### src/rtl/pipe_stage_skid.sv
// Pipeline stage register with valid/ready handshake, synchronous flush,
// optional two-entry skid buffer, and a saturating back-pressure counter.
// Payload is opaque: bits pass through unmodified in strict FIFO order.
module pipe_stage_skid #(
    parameter int DATA_W = 64,
    parameter int SKID   = 1,
    parameter int CNT_W  = 16
) (
    input  logic              clk,
    input  logic              rst_n,
    input  logic              flush_i,
    input  logic              in_valid_i,
    output logic              in_ready_o,
    input  logic [DATA_W-1:0] in_data_i,
    output logic              out_valid_o,
    input  logic              out_ready_i,
    output logic [DATA_W-1:0] out_data_o,
    output logic [1:0]        occupancy_o,
    input  logic              clr_cnt_i,
    output logic [CNT_W-1:0]  stall_cnt_o
);

    // Main entry feeds the output; skid entry catches the word that arrives
    // while the main entry is stalled, so upstream ready can be registered.
    logic              main_vld_p0;
    logic [DATA_W-1:0] main_data_p0;
    logic              skid_vld_p0;
    logic [DATA_W-1:0] skid_data_p0;
    logic [CNT_W-1:0]  stall_cnt_p0;

    logic in_fire;
    logic out_fire;
    logic stall;

    // Increment that sticks at the all-ones value instead of wrapping.
    function automatic logic [CNT_W-1:0] sat_inc(input logic [CNT_W-1:0] v);
        if (v == {CNT_W{1'b1}}) begin
            return v;
        end
        return v + {{(CNT_W-1){1'b0}}, 1'b1};
    endfunction

    // With the skid buffer, ready depends only on a flop; without it, a full
    // stage may still accept when downstream drains in the same cycle.
    assign in_ready_o = (SKID != 0) ? !skid_vld_p0 : (!main_vld_p0 | out_ready_i);

    assign in_fire     = in_valid_i & in_ready_o;
    assign out_fire    = main_vld_p0 & out_ready_i;
    assign stall       = main_vld_p0 & !out_ready_i;

    assign out_valid_o = main_vld_p0;
    assign out_data_o  = main_data_p0;
    assign occupancy_o = {1'b0, main_vld_p0} + {1'b0, skid_vld_p0};
    assign stall_cnt_o = stall_cnt_p0;

    // Entry state: flush kills both entries (data left as don't-care),
    // otherwise advance the EMPTY/ONE/FULL occupancy machine.
    always_ff @(posedge clk or negedge rst_n) begin
        if (!rst_n) begin
            main_vld_p0  <= 1'b0;
            skid_vld_p0  <= 1'b0;
            main_data_p0 <= '0;
            skid_data_p0 <= '0;
        end else if (flush_i) begin
            main_vld_p0 <= 1'b0;
            skid_vld_p0 <= 1'b0;
        end else if (SKID != 0) begin
            if (!main_vld_p0) begin
                // EMPTY
                if (in_fire) begin
                    main_vld_p0  <= 1'b1;
                    main_data_p0 <= in_data_i;
                end
            end else if (!skid_vld_p0) begin
                // ONE
                if (in_fire && !out_fire) begin
                    skid_vld_p0  <= 1'b1;
                    skid_data_p0 <= in_data_i;
                end else if (in_fire && out_fire) begin
                    main_data_p0 <= in_data_i;
                end else if (out_fire) begin
                    main_vld_p0 <= 1'b0;
                end
            end else begin
                // FULL: ready is low, only the drain side can move
                if (out_fire) begin
                    main_data_p0 <= skid_data_p0;
                    skid_vld_p0  <= 1'b0;
                end
            end
        end else begin
            if (in_fire) begin
                main_vld_p0  <= 1'b1;
                main_data_p0 <= in_data_i;
            end else if (out_fire) begin
                main_vld_p0 <= 1'b0;
            end
        end
    end

    // Back-pressure counter: clear beats increment; flush has no effect.
    always_ff @(posedge clk or negedge rst_n) begin
        if (!rst_n) begin
            stall_cnt_p0 <= '0;
        end else if (clr_cnt_i) begin
            stall_cnt_p0 <= '0;
        end else if (stall) begin
            stall_cnt_p0 <= sat_inc(stall_cnt_p0);
        end
    end

endmodule

### config.mk
export PLATFORM = ihp-sg13g2
export DESIGN_NAME = pipe_stage_skid
export DESIGN_NICKNAME = d
export VERILOG_FILES = /design/src/rtl/pipe_stage_skid.sv
export SDC_FILE = /design/constraint.sdc
export NUM_CORES = 1
export LEC_CHECK = 0
export BUFFER_PORTS_ARGS = -buffer_cell sg13g2_buf_2
export CAP_MARGIN = 20
export CORE_ASPECT_RATIO = 1.2
export CORE_MARGIN = 35
export CORE_UTILIZATION = 47
export CTS_CLUSTER_DIAMETER = 60
export CTS_CLUSTER_SIZE = 5
export DETAILED_ROUTE_END_ITERATION = 7
export HOLD_SLACK_MARGIN = 0.1
export PLACE_DENSITY_LB_ADDON = 0.1
export SLEW_MARGIN = 40
export SYNTH_ARGS = -nofsm -noshare
export SYNTH_HDL_FRONTEND = slang
export SYNTH_SLANG_ARGS = --single-unit
### constraint.sdc
create_clock -name clk -period 2.11 [get_ports clk]
set_clock_uncertainty 0.1 [all_clocks]
set_input_delay 0.422 -clock clk [delete_from_list [all_inputs] [get_ports clk]]
set_output_delay 0.422 -clock clk [all_outputs]
set_load 0.02 [all_outputs]
==> results.py, run 1 <==
metrics = {
    "outcome": {
        "status": "finished with violations",
        "failed_checks": "fanout limit",
    },
    "synth": {
        "synthSimpleGateAreaFrac_pct": 5.09,
        "ys_warn_count": 1,
        "avgSynthCellArea_um2": 26.0,
        "syn_nets": 534,
        "ys_seq_area_share_pct": 59.3,
        "synth_compound_area_share_pct": 1.67,
        "synth-seq-cells": 146,
        "muxShareOfSynthArea_pct": 29.3,
        "synth_top_flop_cell": "dfrbpq_1",
        "syn_inst": 464,
        "synth_area_um2": 12100,
        "ys_types": 28,
        "synth_comb_area_leader": "multiplexers",
        "synth_xor_area_share_pct": 0.120,
    },
    "sta": {
        "finalSetupViolCount": 0,
        "finalSetupTns_ns": 0,
        "worst_slew_pin_slew_ns": 0.324,
        "fmax_mhz": 591,
        "fanout_violations": 1,
        "period_needed_ns": 1.69,
        "finalHoldViolCount": 0,
        "whs_ns": 0.129,
        "fin_crit_sh_pct": 80.2,
        "finalMaxSlewViolations": 0,
        "rsz0062_at_grt": "no",
        "slew_headroom_pct": 87.1,
    },
    "route": {
        "viasPerCell": 5.97,
        "dr.pass1.iters": 4,
        "finalWirelength_um": 24000,
        "route.detailed.drc": 0,
        "drtAntennaViolNets": 0,
        "dr.first_iter.drc_count": 177,
        "via_count": 4284,
        "post_drt_wl_per_cell_um": 33.4,
    },
    "placed_design": {
        "place_hpwl_um": 19200,
        "port-buffer-count": 153,
        "dpl_cell_area_um2": 13500,
        "place_congestion": 0.542,
    },
    "layout": {
        "fillCellCount": 1209,
        "num_antenna_cells": 0,
        "final_cell_mix": "mux2_1, buf_2, dfrbpq_1, buf_1, buf_8",
        "layout_commonest_cell": "mux2_1",
        "syn_to_final_growth_pct": 25.4,
        "finalInstanceArea_um2": 15100,
        "final_nets": 776,
        "drive_gt1_share_pct": 30.6,
        "multi_input_area_um2": 4370,
        "final-seq-area_um2": 7150,
        "final_core_util_pct": 60.9,
    },
    "clock_tree": {
        "ctsResizeCount": 0,
        "cts.path.max_buffers": 3,
        "cts-root-buf": "buf_8",
        "clk_pin_slew_ns": 0.03,
        "htreeDepth": 5,
        "clock_sinks": 146,
        "cts_buffers": 49,
        "insertion_delay_ns": 0.36,
        "cts_hold_buf": 2,
        "cts_tree": "built",
        "cts_setup_buffers": 0,
    },
    "job": {
        "maxCapViolations": 0,
    },
    "global_route": {
        "grt_usage_pct": 6.05,
        "grt_pass1_vias": 4902,
        "top_usage_layer": "Metal2",
        "use_metal2_pct": 14.1,
        "grt_util_metal4_pct": 0,
        "grt-ovfl-total": 0,
        "grt_pass1_wl_um": 36300,
        "grt_start_max_net_pins": 17,
        "metal3_usage_pct": 10.4,
        "antenna_found_initial": 0,
    },
    "floorplanning": {
        "nWellTaps": 0,
        "io_pins": 154,
        "start_util_pct": 48.6,
        "die_area_um2": 53100,
        "num_rows": 45,
        "coreArea_um2": 24800,
        "die_y_um": 245,
        "dieWidth_um": 216,
    },
    "power_and_ir_drop": {
        "power_leakage_nw": 732,
        "pwr_density_cell_nw_per_um2": 588,
        "finalPower_w": 0.00889,
        "ir_worst_vdd_mv": 4.37,
    },
    "setup_path": {
        "worstPathRequired_ns": 2.26,
        "endpoint_kind": "flip-flop",
        "path_class": "reg2reg",
        "crit_path_start_kind": "flip-flop",
        "r2r_cells": 6,
        "cp_max_fo": 8,
        "crit_arrival_ns": 1.84,
    },
    "worst_hold_path": {
        "hold_depth": 2,
        "hold_class": "in2reg",
    },
}
[worst max-delay path: stages (launching register included)]
cell	delay, ns
dfrbpq_1	0.26
and2_1	0.23
buf_1	0.26
buf_1	0.15
buf_1	0.22
mux2_1	0.23
mux2_1	0.12
[worst paths after layout]
| kind | start | to | slack, ns |
|---|---|---|---|
| worst max-delay path | out_valid_o | out_data_o[29] | 0.42 |
| worst min-delay path | out_ready_i | skid_vld_p0 | 0.13 |
| worst max register to register | out_valid_o | out_data_o[29] | 0.42 |
| worst min register to register | stall_cnt_o[10] | stall_cnt_o[10] | 0.21 |
| max in group asynchronous | rst_n | skid_data_p0[8] | 1.09 |
| min in group asynchronous | rst_n | out_data_o[37] | 0.19 |
[layout make-up]
class                      count  area share [%]
clock buffer                  49            9.95
clock inverter                14           0.504
inverter                       7           0.252
multi-input combinational    279            28.9
sequential                   146            47.3
timing repair buffer         223            13.1
[Yosys cell counts (6+ instances only)]
cell | count | share of area [%]
a21oi_1 | 12 | 0.90
buf_2 | 9 | 0.68
buf_4 | 10 | 1.2
buf_8 | 11 | 2.2
dfrbpq_1 | 146 | 59
inv_1 | 7 | 0.32
mux2_1 | 195 | 29
nand2_1 | 6 | 0.36
nand4_1 | 6 | 0.54
nor2_1 | 13 | 0.78
nor2b_1 | 7 | 0.53
nor3_1 | 6 | 0.45
o21ai_1 | 7 | 0.53
[logic make-up after synthesis]
logic type,count (synthesis)
multiplexers,195
flip-flops,146
AND/OR/NAND/NOR,62
buffers and inverters,39
AO/OA/AOI/OAI,21
XOR/XNOR,1
[state kept, by name, indices dropped and copies added, names as in the netlist]
name          cells
out_data_o       64
skid_data_p0     64
stall_cnt_o      16
out_valid_o       1
skid_vld_p0       1
[power by group]
| part | internal, W | switching (W) | total, W |
|---|---|---|---|
| sequential | 0.00451 | 0.000197 | 0.00471 |
| clock | 0.00226 | 0.000954 | 0.00322 |
| combinational | 0.000531 | 0.000433 | 0.000964 |
[through the flow]
step	instances	setup slack (ns)
CTS	718	0.393
detailed placement	653	0.388
floorplan	464	0.798
global route	718	0.286
global placement	653	0.419
finish	718	0.417
[metal layers]
metal,wire length (um),part of all wire (%)
Metal3,11400,47
Metal5,0,0
Metal2,12400,52
Metal4,201,0.84
Note: power is estimated with default switching activity, not from simulation.
==> run 2, diff against run 1 <==
==> constraint.sdc (replaced) <==
create_clock -name clk -period 1.6 [get_ports clk]
set_clock_uncertainty 0.1 [all_clocks]
set_input_delay 0.32 -clock clk [delete_from_list [all_inputs] [get_ports clk]]
set_output_delay 0.32 -clock clk [all_outputs]
set_load 0.02 [all_outputs]
==> run 2 against run 1 <==
  * The flow still finishes with violations (fanout limit)
  * Critical path depth increased by 1
  * Sequential cell count unchanged
  * Cell area up 8.1%
  * Hold slack worse by 0.0057 ns
  * First-iteration DRC count down 0.56%
  * Critical path type is now in2reg
  * Combinational power is 45% higher
  * Sequential share of layout area decreased by 3.6 points
  * Non-clock buffer count increased by 73
  * Clock-buffer cell count unchanged
==> results.py, run 2 (synthesis gave the netlist of run 1 again) <==
metrics = {
    "sta": {
        "finalSetupTns_ns": 0,
        "period_needed_ns": 1.51,
        "slew_headroom_pct": 87.1,
        "fanout_violations": 1,
        "finalHoldViolCount": 0,
        "finalSetupViolCount": 0,
        "fin_crit_sh_pct": 94.5,
        "worst_slew_pin_slew_ns": 0.324,
        "fmax_mhz": 661,
        "rsz0062_at_grt": "no",
        "finalMaxSlewViolations": 0,
    },
    "power_and_ir_drop": {
        "power_leakage_nw": 689,
        "power_switching_w": 0.00214,
        "pwr-share-comb_pct": 11.8,
        "switching_share_pct": 18.0,
        "pwr-share-seq_pct": 52.3,
        "ir_worst_vdd_mv": 13.4,
        "p_clk_share_pct": 35.9,
        "p_int_w": 0.00974,
        "pwr_density_cell_nw_per_um2": 726,
    },
    "setup_path": {
        "rrSetupSlack_ns": 0.13,
        "endpoint_kind": "flip-flop",
        "reg2reg_from": "out_valid_o",
        "crit_arrival_ns": 1.66,
        "r2r_end": "out_data_o[2]",
        "crit_path_start_kind": "input port",
        "r2r_cells": 6,
        "path_class": "in2reg",
        "cp_max_fo": 8,
        "worstPathRequired_ns": 1.75,
    },
    "worst_hold_path": {
        "hold_class": "in2reg",
        "hold_depth": 3,
        "hold_start": "clr_cnt_i",
        "whs_endpoint": "stall_cnt_o[9]",
    },
    "layout": {
        "final_core_util_pct": 65.9,
        "layout_commonest_cell": "mux2_1",
        "syn_to_final_growth_pct": 35.6,
        "final_nets": 849,
        "drive_gt1_share_pct": 29.0,
        "num_antenna_cells": 0,
        "finalInstanceArea_um2": 16400,
        "final_cell_mix": "mux2_1, buf_2, dfrbpq_1, dlygate4sd3_1, buf_1",
    },
    "clock_tree": {
        "htreeDepth": 5,
        "clk_pin_slew_ns": 0.02,
        "clock_sinks": 146,
        "cts-root-buf": "buf_8",
        "cts_tree": "built",
        "insertion_delay_ns": 0.37,
        "cts_buffers": 49,
        "cts.path.max_buffers": 3,
    },
    "route": {
        "dr.pass1.iters": 4,
        "viasPerCell": 5.79,
        "post_drt_wl_per_cell_um": 32.0,
        "via_count": 4581,
        "dr.first_iter.drc_count": 176,
        "drtAntennaViolNets": 0,
        "route.detailed.drc": 0,
        "finalWirelength_um": 25300,
    },
    "global_route": {
        "grt-ovfl-total": 0,
        "grt_start_max_net_pins": 17,
        "grt_pass1_vias": 5271,
        "grt_usage_pct": 6.36,
        "grt_pass1_wl_um": 38400,
        "antenna_found_initial": 0,
    },
    "outcome": {
        "failed_checks": "fanout limit",
        "status": "finished with violations",
    },
    "placed_design": {
        "dpl_cell_area_um2": 13600,
        "place_hpwl_um": 19400,
        "place_congestion": 0.539,
        "port-buffer-count": 153,
    },
    "floorplanning": {
        "io_pins": 154,
        "die_area_um2": 53100,
        "dieWidth_um": 216,
        "die_y_um": 245,
        "num_rows": 45,
        "nWellTaps": 0,
        "start_util_pct": 48.6,
        "coreArea_um2": 24800,
    },
    "job": {
        "maxCapViolations": 0,
    },
}
run 2: cell types whose count changed in the layout (fill, tap and decap cells not counted), sizes merged:
cell and change:
dlygate4sd3 +67, buf +6
run 2: power by group through the flow:
stage               clock, W  combinational [W]  sequential, W
finish               0.00426            0.00140        0.00621
global route         0.00450            0.00153        0.00628
CTS                  0.00431            0.00144        0.00622
detailed placement         0            0.00132        0.00625
global placement           0            0.00130        0.00624
floorplan                  0           0.000589        0.00637
run 2: per-layer routing:
metal | up-vias | share of wire (%) | track usage, % | wire length (um)
Metal4 | 0 | 1.2 | 0 | 307
Metal2 | 2109 | 52 | 15.2 | 13200
Metal5 | - | 0 | 0 | 0
Metal1 | 2425 | - | - | -
Metal3 | 47 | 46 | 10.7 | 11700
run 2: worst max path at each step:
stage,to,start,slack [ns]
2_1_floorplan,out_data_o[52],out_valid_o,0.32
3_3_place_gp,skid_data_p0[36],out_ready_i,0.11
3_5_place_dp,skid_data_p0[36],out_ready_i,0.09
4_1_cts,occupancy_o[1],out_valid_o,0.03
5_1_grt,out_data_o[0],out_valid_o,0.02
6_report,skid_data_p0[42],out_ready_i,0.09
run 2: cell type report:
cell class,count,area (um2)
Clock buffer,49,1500
Clock inverter,14,76.2
Fill cell,1084,8470
Inverter,7,38.1
Multi-Input combinational cell,279,4370
Sequential cell,146,7150
Timing Repair Buffer,296,3210
run 2: stage by stage:
stage / std cells / power (W) / setup slack (ns) / hold slack (ns)
6_report: 791 / 0.0119 / 0.0877 / 0.123
4_1_cts: 789 / 0.0120 / 0.0254 / 0.106
2_1_floorplan: 464 / 0.00696 / 0.323 / 0.199
3_3_place_gp: 657 / 0.00753 / 0.107 / 0.190
5_1_grt: 791 / 0.0123 / 0.0159 / 0.102
3_5_place_dp: 657 / 0.00757 / 0.0923 / 0.193
run 2: worst max-delay path, cell delays in order:
cell and delay, ns:
dlygate4sd3_1 0.36, buf_2 0.10, nand2b_1 0.14, nor3_2 0.12, buf_2 0.16, buf_1 0.24, mux2_1 0.22
run 2: repair_timing:
item	4_1_cts	5_1_grt
resized for setup	1	0
setup buffers	0	2
cloned	0	0
endpoints found under the setup margin	1	1
pin swaps	0	1
hold buffers	69	0
hold endpoints to repair	70	0
==> run 3, diff against run 2 <==
--- a/config.mk
+++ b/config.mk
@@ -14,7 +14,9 @@
 export CTS_CLUSTER_SIZE = 5
 export DETAILED_ROUTE_END_ITERATION = 7
 export HOLD_SLACK_MARGIN = 0.1
+export MAX_ROUTING_LAYER = Metal4
 export PLACE_DENSITY_LB_ADDON = 0.1
+export REMOVE_ABC_BUFFERS = 1
 export SLEW_MARGIN = 40
 export SYNTH_ARGS = -nofsm -noshare
 export SYNTH_HDL_FRONTEND = slang
==> run 3 against run 2 <==
  * The flow still finishes with violations (fanout limit)
  * Maximum frequency up 0.68%
  * Power is 0.10% lower
  * First-iteration DRC count is 16% lower
  * Hold slack gained 0.038 ns
  * Routed wire length grew 2.0%
  * Combinational power barely moved
  * Global-route usage is 2.4 points higher
  * Sequential cell count did not move
  * Via count up 2.2%
  * Clock power about the same
  * Sequential share of layout area is 0.14 points higher
  * Cell area is 0.28% lower
  * Critical path type unchanged
  * Largest cell class unchanged
  * Highest routed layer unchanged
==> results.py, run 3 (synthesis gave the netlist of run 1 again) <==
metrics = {
    "sta": {
        "fanout_violations": 1,
        "finalSetupViolCount": 0,
        "worst_slack_ns": 0.0979,
        "slew_headroom_pct": 85.2,
        "finalHoldViolCount": 0,
        "finalMaxSlewViolations": 0,
        "period_needed_ns": 1.50,
        "fmax_mhz": 666,
        "worst_slew_pin_slew_ns": 0.371,
        "rsz0062_at_grt": "no",
        "fin_crit_sh_pct": 93.9,
    },
    "floorplanning": {
        "die_area_um2": 53100,
        "coreArea_um2": 24800,
        "dieWidth_um": 216,
        "io_pins": 154,
        "num_rows": 45,
        "die_y_um": 245,
        "nWellTaps": 0,
        "start_util_pct": 48.6,
    },
    "power_and_ir_drop": {
        "ir_worst_vdd_mv": 11.8,
        "pwr_density_cell_nw_per_um2": 728,
        "power_leakage_nw": 686,
    },
    "setup_path": {
        "crit_arrival_ns": 1.65,
        "cp_max_fo": 7,
        "crit_buf_inv": 3,
        "endpoint_kind": "flip-flop",
        "worstPathRequired_ns": 1.75,
        "cp_cell_sequence": "dlygate4sd3_1, buf_2, nand2b_1, buf_1, nor3_2, nor2b_2, mux2_1",
        "critical_path.slowest_cell": "dlygate4sd3_1",
        "critPathTopFamily": "buffers and inverters",
        "crit_path_start_kind": "input port",
        "path_class": "in2reg",
        "critical_path.max_stage_delay_ns": 0.37,
    },
    "route": {
        "drtAntennaViolNets": 0,
        "route.detailed.drc": 0,
        "dr.pass1.iters": 4,
        "viasPerCell": 5.91,
        "via_count": 4683,
        "finalWirelength_um": 25800,
        "dr.first_iter.drc_count": 147,
        "post_drt_wl_per_cell_um": 32.5,
    },
    "layout": {
        "final_nets": 851,
        "drive_gt1_share_pct": 29.5,
        "syn_to_final_growth_pct": 35.2,
        "final-seq-area_um2": 7160,
        "fillCellCount": 1121,
        "final_core_util_pct": 65.7,
        "finalInstanceArea_um2": 16300,
        "multi_input_area_um2": 4370,
        "layout_commonest_cell": "mux2_1",
        "num_antenna_cells": 0,
        "final_cell_mix": "mux2_1, buf_2, dfrbpq_1, dlygate4sd3_1, buf_1",
    },
    "clock_tree": {
        "clk_pin_slew_ns": 0.03,
        "htreeDepth": 5,
        "cts.path.max_buffers": 3,
        "cts_tree": "built",
        "cts-root-buf": "buf_8",
        "insertion_delay_ns": 0.36,
        "cts_buffers": 49,
        "clock_sinks": 146,
    },
    "outcome": {
        "status": "finished with violations",
        "failed_checks": "fanout limit",
    },
    "global_route": {
        "antenna_found_initial": 0,
        "grt-ovfl-total": 0,
        "grt_start_max_net_pins": 17,
        "grt_pass1_vias": 5257,
        "grt_usage_pct": 8.79,
        "grt_pass1_wl_um": 38500,
    },
    "placed_design": {
        "dpl_cell_area_um2": 13600,
        "place_hpwl_um": 19900,
        "place_congestion": 0.675,
        "post-place-ws_ns": 0.0950,
        "port-buffer-count": 153,
    },
    "job": {
        "maxCapViolations": 0,
    },
    "worst_hold_path": {
        "hold_class": "in2async",
    },
}
-- run 3: area by class of cell --
class,count,area share [%]
inverters,7,0.234
flip-flops and latches,146,43.9
clock buffers,49,9.22
clock inverters,14,0.467
repair buffers,298,19.4
multi-input cells,279,26.8
-- run 3: worst reg2reg max path, stage by stage, from the launching register on --
cell and delay, ns:
dfrbpq_2 0.22, and2_2 0.12, buf_1 0.08, o21ai_1 0.17, buf_2 0.18, buf_1 0.21, mux2_1 0.21
-- run 3: worst paths after layout --
path | start | end | slack (ns) | cells after the start
max | out_ready_i | stall_cnt_o[7] | 0.1 | 7
min | rst_n | skid_data_p0[61] | 0.16 | 1
max reg2reg | out_valid_o | out_data_o[48] | 0.20 | 6
min reg2reg | out_data_o[31] | out_data_o[31] | 0.21 | 1
max in group asynchronous | rst_n | skid_data_p0[58] | 0.63 | 4
min in group clk | out_data_o[31] | out_data_o[31] | 0.21 | 1
-- run 3: what timing repair did --
action	in CTS	in global routing
endpoints found under the hold margin	68	0
pin swaps	0	1
setup buffers	0	1
setup endpoints to repair	1	1
hold buffers	69	0
gates resized for setup	6	2
-- run 3: power breakdown --
part	internal, W	switching, W
sequential	0.00595	0.000258
combinational	0.000791	0.000608
clock	0.00299	0.00127
-- run 3: through the flow --
stage,hold WS [ns],std cells,TNS [ns],power (W)
2_1_floorplan,0.200,432,-252.29,0.00700
3_3_place_gp,0.203,659,0,0.00752
3_5_place_dp,0.205,660,0,0.00756
4_1_cts,0.154,792,0,0.0119
5_1_grt,0.170,793,0,0.0123
6_report,0.161,793,0,0.0119
-- run 3: routing by layer --
layer   up-vias  wire length, um  track usage (%)
Metal5        -                0                -
Metal1     2432                -                -
Metal3       35            11300             10.3
Metal4        0              175                0
Metal2     2216            14300             15.7
